`src/rtl/cnt_rmw_pkg.sv`:
```
// Shared encodings and constants for the counter read-modify-write engine.
package cnt_rmw_pkg;

  typedef enum logic [1:0] {
    OP_READ = 2'b00,
    OP_INC  = 2'b01,
    OP_DEC  = 2'b10,
    OP_CLR  = 2'b11
  } op_e;

  typedef enum logic {
    ST_INIT = 1'b0,
    ST_RUN  = 1'b1
  } state_e;

  localparam int unsigned RMW_LAT = 2;

endpackage

```
`src/rtl/cnt_rmw_engine_if.sv`:
```
// Request/response bundle between a counter client (master) and the engine (slave).
interface cnt_rmw_engine_if
  import cnt_rmw_pkg::*;
#(
  parameter int unsigned ADDR_WIDTH = 4,
  parameter int unsigned CNT_WIDTH  = 8
);

  logic                  req_valid;
  logic                  req_ready;
  logic [ADDR_WIDTH-1:0] req_addr;
  op_e                   req_op;
  logic                  rsp_valid;
  logic [ADDR_WIDTH-1:0] rsp_addr;
  logic [CNT_WIDTH-1:0]  rsp_cnt;
  logic                  rsp_flag;

  modport master (
    output req_valid, req_addr, req_op,
    input  req_ready, rsp_valid, rsp_addr, rsp_cnt, rsp_flag
  );

  modport slave (
    input  req_valid, req_addr, req_op,
    output req_ready, rsp_valid, rsp_addr, rsp_cnt, rsp_flag
  );

endinterface

```
`src/rtl/cnt_rmw_alu.sv`:
```
// Combinational counter update: old value and op in, new value and flag out.
// CNT_RMW_SAT_EN selects saturating arithmetic; otherwise counters wrap.
module cnt_rmw_alu
  import cnt_rmw_pkg::*;
#(
  parameter int unsigned CNT_WIDTH = 8
) (
  input  logic [CNT_WIDTH-1:0] old_i,
  input  op_e                  op_i,
  output logic [CNT_WIDTH-1:0] new_o,
  output logic                 flag_o
);

  localparam logic [CNT_WIDTH-1:0] CntMax = {CNT_WIDTH{1'b1}};
  localparam logic [CNT_WIDTH-1:0] CntOne = CNT_WIDTH'(1);

  always_comb begin
    new_o  = old_i;
    flag_o = 1'b0;
    unique case (op_i)
      OP_READ: ;
      OP_INC: begin
`ifdef CNT_RMW_SAT_EN
        if (old_i == CntMax) flag_o = 1'b1;
        else                 new_o  = old_i + CntOne;
`else
        new_o  = old_i + CntOne;
        flag_o = (old_i == CntMax);
`endif
      end
      OP_DEC: begin
`ifdef CNT_RMW_SAT_EN
        if (old_i == '0) flag_o = 1'b1;
        else             new_o  = old_i - CntOne;
`else
        new_o  = old_i - CntOne;
        flag_o = (old_i == '0);
`endif
      end
      OP_CLR:  new_o = '0;
      default: ;
    endcase
  end

endmodule

```
`src/rtl/cnt_rmw_engine.sv`:
```
// Pipelined read-modify-write engine over an external write-first SDP counter RAM.
// Saturating vs wrapping arithmetic is chosen by CNT_RMW_SAT_EN (see cnt_rmw_alu).
module cnt_rmw_engine
  import cnt_rmw_pkg::*;
#(
  parameter int unsigned ADDR_WIDTH = 4,
  parameter int unsigned CNT_WIDTH  = 8
) (
  input  logic                  clk,
  input  logic                  rst_n,
  cnt_rmw_engine_if.slave       bus,
  output logic                  init_done_o,
  output logic                  ram_wr_en_o,
  output logic [ADDR_WIDTH-1:0] ram_addr_a_o,
  output logic [CNT_WIDTH-1:0]  ram_data_a_o,
  output logic                  ram_re_en_o,
  output logic [ADDR_WIDTH-1:0] ram_addr_b_o,
  input  logic [CNT_WIDTH-1:0]  ram_data_b_i
);

  localparam logic [ADDR_WIDTH-1:0] LastAddr = {ADDR_WIDTH{1'b1}};
  localparam logic [ADDR_WIDTH-1:0] AddrOne  = ADDR_WIDTH'(1);

  state_e                state_q, state_d;
  logic [ADDR_WIDTH-1:0] ptr_q, ptr_d;
  logic                  init_done_q, init_done_d;

  logic                  s1_valid_q;
  logic [ADDR_WIDTH-1:0] s1_addr_q;
  op_e                   s1_op_q;

  logic                  rsp_valid_q;
  logic [ADDR_WIDTH-1:0] rsp_addr_q;
  logic [CNT_WIDTH-1:0]  rsp_cnt_q;
  logic                  rsp_flag_q;

  logic                  req_ready;
  logic                  accept;
  logic                  s1_wr;
  logic [CNT_WIDTH-1:0]  alu_new;
  logic                  alu_flag;

  cnt_rmw_alu #(
    .CNT_WIDTH (CNT_WIDTH)
  ) u_alu (
    .old_i  (ram_data_b_i),
    .op_i   (s1_op_q),
    .new_o  (alu_new),
    .flag_o (alu_flag)
  );

  always_comb begin
    state_d      = state_q;
    ptr_d        = ptr_q;
    init_done_d  = init_done_q;
    req_ready    = 1'b0;
    accept       = 1'b0;
    ram_wr_en_o  = 1'b0;
    ram_addr_a_o = '0;
    ram_data_a_o = '0;
    ram_re_en_o  = 1'b0;
    ram_addr_b_o = '0;
    s1_wr        = s1_valid_q && (s1_op_q != OP_READ);
    unique case (state_q)
      ST_INIT: begin
        // Gated by rst_n so the RAM sees no write strobe while reset is held.
        ram_wr_en_o  = rst_n;
        ram_addr_a_o = ptr_q;
        ptr_d        = ptr_q + AddrOne;
        if (ptr_q == LastAddr) begin
          state_d     = ST_RUN;
          init_done_d = 1'b1;
        end
      end
      ST_RUN: begin
        req_ready    = 1'b1;
        accept       = bus.req_valid;
        ram_re_en_o  = accept;
        ram_addr_b_o = accept ? bus.req_addr : '0;
        // Same-address back-to-back hazards are resolved by the RAM's write-first bypass.
        ram_wr_en_o  = s1_wr;
        ram_addr_a_o = s1_wr ? s1_addr_q : '0;
        ram_data_a_o = s1_wr ? alu_new : '0;
      end
      default: ;
    endcase
  end

  always_ff @(posedge clk or negedge rst_n) begin
    if (!rst_n) begin
      state_q     <= ST_INIT;
      ptr_q       <= '0;
      init_done_q <= 1'b0;
      s1_valid_q  <= 1'b0;
      s1_addr_q   <= '0;
      s1_op_q     <= OP_READ;
      rsp_valid_q <= 1'b0;
      rsp_addr_q  <= '0;
      rsp_cnt_q   <= '0;
      rsp_flag_q  <= 1'b0;
    end else begin
      state_q     <= state_d;
      ptr_q       <= ptr_d;
      init_done_q <= init_done_d;
      s1_valid_q  <= accept;
      if (accept) begin
        s1_addr_q <= bus.req_addr;
        s1_op_q   <= bus.req_op;
      end
      rsp_valid_q <= s1_valid_q;
      if (s1_valid_q) begin
        rsp_addr_q <= s1_addr_q;
        rsp_cnt_q  <= alu_new;
        rsp_flag_q <= alu_flag;
      end
    end
  end

  assign bus.req_ready = req_ready;
  assign bus.rsp_valid = rsp_valid_q;
  assign bus.rsp_addr  = rsp_addr_q;
  assign bus.rsp_cnt   = rsp_cnt_q;
  assign bus.rsp_flag  = rsp_flag_q;
  assign init_done_o   = init_done_q;

endmodule

```
`src/flat_wrapper.sv`:
```
// flat-port wrapper written by rule: the top's interface ports become plain ports
module cnt_rmw_engine_flat import cnt_rmw_pkg::*;
#(
  parameter int unsigned ADDR_WIDTH = 4,
  parameter int unsigned CNT_WIDTH  = 8
)
  (clk, rst_n, init_done_o, ram_wr_en_o, ram_addr_a_o, ram_data_a_o, ram_re_en_o, ram_addr_b_o, ram_data_b_i, bus_req_valid, bus_req_addr, bus_req_op, bus_req_ready, bus_rsp_valid, bus_rsp_addr, bus_rsp_cnt, bus_rsp_flag);
  cnt_rmw_engine_if #(.ADDR_WIDTH(ADDR_WIDTH), .CNT_WIDTH(CNT_WIDTH)) bus_i ();
  input  logic clk;
  input  logic rst_n;
  output logic init_done_o;
  output logic ram_wr_en_o;
  output logic [ADDR_WIDTH-1:0] ram_addr_a_o;
  output logic [CNT_WIDTH-1:0] ram_data_a_o;
  output logic ram_re_en_o;
  output logic [ADDR_WIDTH-1:0] ram_addr_b_o;
  input  logic [CNT_WIDTH-1:0] ram_data_b_i;
  input wire logic [$bits(bus_i.req_valid)-1:0] bus_req_valid;
  input wire logic [$bits(bus_i.req_addr)-1:0] bus_req_addr;
  input wire logic [$bits(bus_i.req_op)-1:0] bus_req_op;
  output wire logic [$bits(bus_i.req_ready)-1:0] bus_req_ready;
  output wire logic [$bits(bus_i.rsp_valid)-1:0] bus_rsp_valid;
  output wire logic [$bits(bus_i.rsp_addr)-1:0] bus_rsp_addr;
  output wire logic [$bits(bus_i.rsp_cnt)-1:0] bus_rsp_cnt;
  output wire logic [$bits(bus_i.rsp_flag)-1:0] bus_rsp_flag;
  assign bus_i.req_valid = bus_req_valid;
  assign bus_i.req_addr = bus_req_addr;
  assign bus_i.req_op = bus_req_op;
  assign bus_req_ready = bus_i.req_ready;
  assign bus_rsp_valid = bus_i.rsp_valid;
  assign bus_rsp_addr = bus_i.rsp_addr;
  assign bus_rsp_cnt = bus_i.rsp_cnt;
  assign bus_rsp_flag = bus_i.rsp_flag;
  cnt_rmw_engine #(.ADDR_WIDTH(ADDR_WIDTH), .CNT_WIDTH(CNT_WIDTH)) u_core (.clk(clk), .rst_n(rst_n), .bus(bus_i), .init_done_o(init_done_o), .ram_wr_en_o(ram_wr_en_o), .ram_addr_a_o(ram_addr_a_o), .ram_data_a_o(ram_data_a_o), .ram_re_en_o(ram_re_en_o), .ram_addr_b_o(ram_addr_b_o), .ram_data_b_i(ram_data_b_i));
endmodule
```
`config.mk`:
```
export PLATFORM = ihp-sg13g2
export DESIGN_NAME = cnt_rmw_engine_flat
export DESIGN_NICKNAME = d
export VERILOG_FILES = /design/src/rtl/cnt_rmw_pkg.sv /design/src/rtl/cnt_rmw_engine_if.sv /design/src/rtl/cnt_rmw_alu.sv /design/src/rtl/cnt_rmw_engine.sv /design/src/flat_wrapper.sv
export SDC_FILE = /design/constraint.sdc
export NUM_CORES = 1
export LEC_CHECK = 0
export BUFFER_PORTS_ARGS = -buffer_cell sg13g2_buf_1
export CAP_MARGIN = 20
export CELL_PAD_IN_SITES_DETAIL_PLACEMENT = 1
export CELL_PAD_IN_SITES_GLOBAL_PLACEMENT = 1
export CORE_MARGIN = 35
export CORE_UTILIZATION = 40
export DETAILED_ROUTE_END_ITERATION = 8
export PLACE_DENSITY_LB_ADDON = 0.1
export SLEW_MARGIN = 15
export SYNTH_ARGS = -nofsm -noshare
export SYNTH_HDL_FRONTEND = slang
export SYNTH_SLANG_ARGS = --single-unit
export TNS_END_PERCENT = 50
```
`constraint.sdc`:
```
create_clock -name clk -period 1.4 [get_ports clk]
set_input_delay 0.07 -clock clk [delete_from_list [all_inputs] [get_ports clk]]
set_output_delay 0.07 -clock clk [all_outputs]
set_load 0.01 [all_outputs]
```
# Word level (Yosys, flattened, before mapping)
# Cells that the tools add are included.
# classes
n_bitwise	1
n_addsub	3
mux	13
n_eq_ne	5
reduce_logical	4
magnitude_cmp	0
n_div	0
n_mul	0
shifts	0
# ops
cell	n
one-hot mux 8 bit (3 select lines)	1
2-to-1 mux 8 bit	2
2-to-1 mux 4 bit	3
adder 8 x 1 -> 8 bit (second input constant)	1
== test 8 bit (second input constant)	1
logical NOT 8 bit	1
one-hot mux 4 bit (2 select lines)	1
subtractor 8 x 1 -> 8 bit (second input constant)	1
adder 4 x 1 -> 4 bit (second input constant)	1
== test 2 bit (second input constant)	2
== test 4 bit (second input constant)	1
2-to-1 mux 1 bit	4
one-hot mux 1 bit (2 select lines)	2
== test 2 x 1 -> 1 bit (second input constant)	1
AND reduction 2 bit	1
nonzero test 2 bit	1
logical AND 1 bit	1
NOT 1 bit	1
# totals
word_cells	36
mem_bits_rw	0
rom_bits	0
latch_bits	0
output_inout_bits	34
register_bits	27
input_bits	17
n_memories	0

# Longest topological paths before layout
# logic_depth
ltp_word	4
mapped_depth	7
mapped_depth_nobuf	5

# By module
# A second synthesis with hierarchy kept.
# unflattened
hier_cells	171
hier_area_um2	2893.9
# by_module_without_submodules
mod	seq_area_each_um2	area_each_um2	cells_per_inst	n_inst
cnt_rmw_engine	1322.7	2033.9	88	1
cnt_rmw_alu	0.0	859.9	83	1

# Worst setup path before layout
# No wires, ideal clock.
# synth_timing
kind	reg2out
from	reg u_core.s1_op_q[0]
to	out ram_data_a_o[7]
path_stages_with_launch	7
t_arrival_ns	0.949
required_time_ns	1.330
n_path_buf	1
path_slack_ns	0.381
cell_sequence	dfrbpq_1 -> buf_8 -> nand2b_2 -> o21ai_1 -> nand3_1 -> a21o_1 -> a21oi_2
# synth_between
elab_chain_len	4
elab_cells_between_ends	8
classes_between	3 x eq/ne; 3 x mux; 2 x reduce/logical
# synth_lines
item	line	rtl
from (decl)	cnt_rmw_engine.sv:30	op_e s1_op_q;
from (signal assigned)	cnt_rmw_engine.sv:108	s1_op_q <= bus.req_op;
== test 2 bit (tied with other cells)	cnt_rmw_alu.sv:20	unique case (op_i)
one-hot mux 8 bit (3 select lines) / logical AND 1 bit (equally long branches)	cnt_rmw_alu.sv:20, cnt_rmw_engine.sv:63	
2-to-1 mux 8 bit *	cnt_rmw_engine.sv:83	ram_data_a_o = s1_wr ? alu_new : '0;
2-to-1 mux 8 bit *	cnt_rmw_engine.sv:64	unique case (state_q)
to (decl)	flat_wrapper.sv:14	output logic [CNT_WIDTH-1:0] ram_data_a_o;
# Mark *: on every way between the ends. The rest lies on a longest branch, timed or not.

# Worst setup path after layout
# Ends and elaborated chain as after synthesis.

==> metrics.md <==
| Metric | Value |
|---|---|
| Status | `finished, final reports clean` |
| Slew headroom | `0.903` |
| Max Fanout on Critical Path | `8` |
| Total CTS buffers | `5` |
| Ys flop type | `dfrbpq_1` |
| Critical path required time | `about 1.3 ns` |
| Residual overflow from global routing | `0` |
| Htree depth | `2` |
| Clk root buf | `buf_4` |
| Final WS setup | `a little under 0.1 ns` |
| Hold-fix buffers, CTS | `0` |
| Worst Tran Pin Value | `around 0.24 ns` |
| Clk buf depth | `2` |
| PortBufs | `50` |
| Area after DPL | `~0.0036 mm2` |
| First-pass DRT Iterations | `4` |
| Critical path capture point type | `primary output` |
| Clk_skew | `0.00322 ns` |
| Initial antenna violation count | `0` |
| Hold Crit Class | `in -> reg` |
| Setup_tns | `0 ns` |
| Inst Count DP | `between 200 and 300` |
| Commonest non-fill, non-tap cells in the layout | `81 x buf_1, 25 x dfrbpq_1, 15 x o21ai_1` |
| Vias in the first global route | `1779` |
| Max VDD drop | `around 0.0035 V` |
| Via density per instance | `~6` |
| Synth Register Bits | `27` |
| DR iter-0 viols | `between 100 and 150` |
| Total chip power | `~1.8 mW` |
| Leakage | `218 nW` |
| Share of layout cells above drive strength 1 | `0.0424` |
| Slew Limit Fails | `0` |
| Vias | `~1700` |
| Tot GR Track Use | `0.0406` |
| Commonest non-fill, non-tap cell in the layout | `buf_1` |
| Antenna fix cells | `0` |
| First-pass GRT wire length | `between 10000 and 15000 um` |
| Well tap count | `0` |
| DP HPWL | `roughly 6600 um` |
| Synth warn | `1` |
| Crit path DAT | `about 1.2 ns` |
| Initial core utilization | `0.431` |
| Peak Freq | `around 770 MHz` |
| Final-report hold violation count | `0` |
| Largest net degree at the start of global routing | `9` |
| Critical path type | `reg -> out` |
| Worst-path clk slew | `0.05 ns` |
| Dpl ws | `~0.13 ns` |
| WL/cell | `between 20 and 30 um` |
| Mapped Nets | `225` |
| Routability congestion estimate from global placement | `0.506` |
| Unique masters post-synth | `28` |
| Worst skew pair latency | `0.19 ns` |
| # clock sinks | `27` |
| Cell Area, Synth | `approximately 0.0032 mm2` |
| Detailed Route WL | `7820 um` |
| Post-synthesis cell count | `208` |
| Cell Pwr Density | `roughly 470 mW/mm2` |
| Mean Syn Cell Area | `roughly 15 um2` |
| Pins over their fanout limit | `0` |
| Final instance area | `between 0.003 and 0.004 mm2` |
| Die ar. | `0.0254 mm2` |
| Critical Path Start Type | `flip-flop` |
| Period utilization | `0.931` |
| Die X | `159 um` |
| Die Y | `roughly 160 um` |
| DRC violations left | `0` |
| CTS tree | `built` |
| Syn-to-layout area delta | `16.7%` |
| Maxcap violations | `0` |
| Post-DRT Antenna Nets | `0` |
| Unrepaired setup endpoints after global routing | `true` |
| I/O Pins | `51` |
| Site Rows | `22` |
| Sequential-to-total area share from yosys stat | `0.415` |
| Placeable Area | `0.00738 mm2` |
| Final period demand of the worst path | `~1.3 ns` |
| Nets | `between 300 and 400` |
| Final setup fails | `0` |
| Layout Cells excl Fill | `283` |
## critical path: stages, from the launching register on
cell and delay (ns):
dfrbpq_2 0.23, nand2b_2 0.16, o21ai_1 0.19, nand3_1 0.15
buf_1 0.11, nand4_1 0.06, a21oi_2 0.06, buf_1 0.09
## repair_timing
action	CTS	global route
endpoints found under the setup margin	3	7
resized for setup	2	3
setup buffers	3	4
hold endpoints to repair	0	0
pin swaps	2	3
cloned	0	0
## synthesized netlist by cell type, drive strengths merged (9+ instances only)
cell / n / share of area
nor2: 14 / 0.032
nand2b: 9 / 0.027
o21ai: 15 / 0.043
a21o: 13 / 0.052
dfrbpq: 27 / 0.42
a21oi: 11 / 0.033
inv: 11 / 0.019
nand3: 11 / 0.031
nor3: 9 / 0.026
buf: 13 / 0.048
mux2: 13 / 0.074
a22oi: 9 / 0.031
nand2: 14 / 0.032
## through the flow
stage / utilization / hold WS, ns
6_report: 0.504 / 0.0695
4_1_cts: 0.499 / 0.0682
3_3_place_gp: 0.485 / 0.266
2_1_floorplan: - / 0.167
5_1_grt: 0.504 / 0.0645
3_5_place_dp: 0.485 / 0.268
## registers in the layout (all words and copies together), names as in the netlist
| register | cells |
|---|---|
| u_core.bus.rsp_cnt | 8 |
| u_core.bus.rsp_addr | 4 |
| u_core.ptr_q | 4 |
| u_core.s1_addr_q | 4 |
| u_core.s1_op_q | 2 |
| u_core.bus.rsp_flag | 1 |
| u_core.bus.rsp_valid | 1 |
| u_core.init_done_o | 1 |
| u_core.s1_valid_q | 1 |
| u_core.state_q | 1 |
## report_power, final
group          total, mW  internal [mW]  switching, mW
sequential          1.14           1.11         0.0272
combinational      0.344          0.151          0.193
clock              0.286          0.134          0.152
## cells by family after synthesis
logic type,share of synthesized area
simple gates,0.245
compound gates,0.163
flops,0.415
buf+inv,0.0666
mux,0.0740
xor+xnor,0.0365
## final cells by class
type | count | area (um2)
clock buffers | 5 | 72.6
clock inverters | 1 | 5.44
repair buffers | 82 | 597
inverters | 11 | 59.9
fillers | 537 | 3670
flip-flops and latches | 27 | 1330
multi-input cells | 157 | 1660
## worst paths after layout
| check | start | end | slack (ns) | cells past startpoint |
|---|---|---|---|---|
| hold reg to reg | u_core.init_done_o | u_core.init_done_o | 0.29 | 1 |
| max in group asynchronous | rst_n | u_core.bus.rsp_cnt[5] | 0.96 | 2 |
| hold / removal | bus_req_op[0] | u_core.s1_op_q[0] | 0.07 | 2 |
| min in group asynchronous | rst_n | u_core.bus.rsp_addr[2] | 0.15 | 1 |
| setup reg to reg | u_core.s1_op_q[0] | u_core.bus.rsp_cnt[7] | 0.23 | 7 |
| setup / recovery | u_core.s1_op_q[0] | ram_data_a_o[7] | 0.1 | 7 |
## routing by layer
| layer | global-route usage | vias up | wire, um |
|---|---|---|---|
| Metal1 | - | 901 | - |
| Metal2 | 0.0961 | 752 | 4240 |
| Metal3 | 0.0689 | 6 | 3570 |
| Metal4 | 0 | 0 | 9 |
| Metal5 | 0 | - | 0 |
No activity file was read; power rests on OpenSTA's default activity.
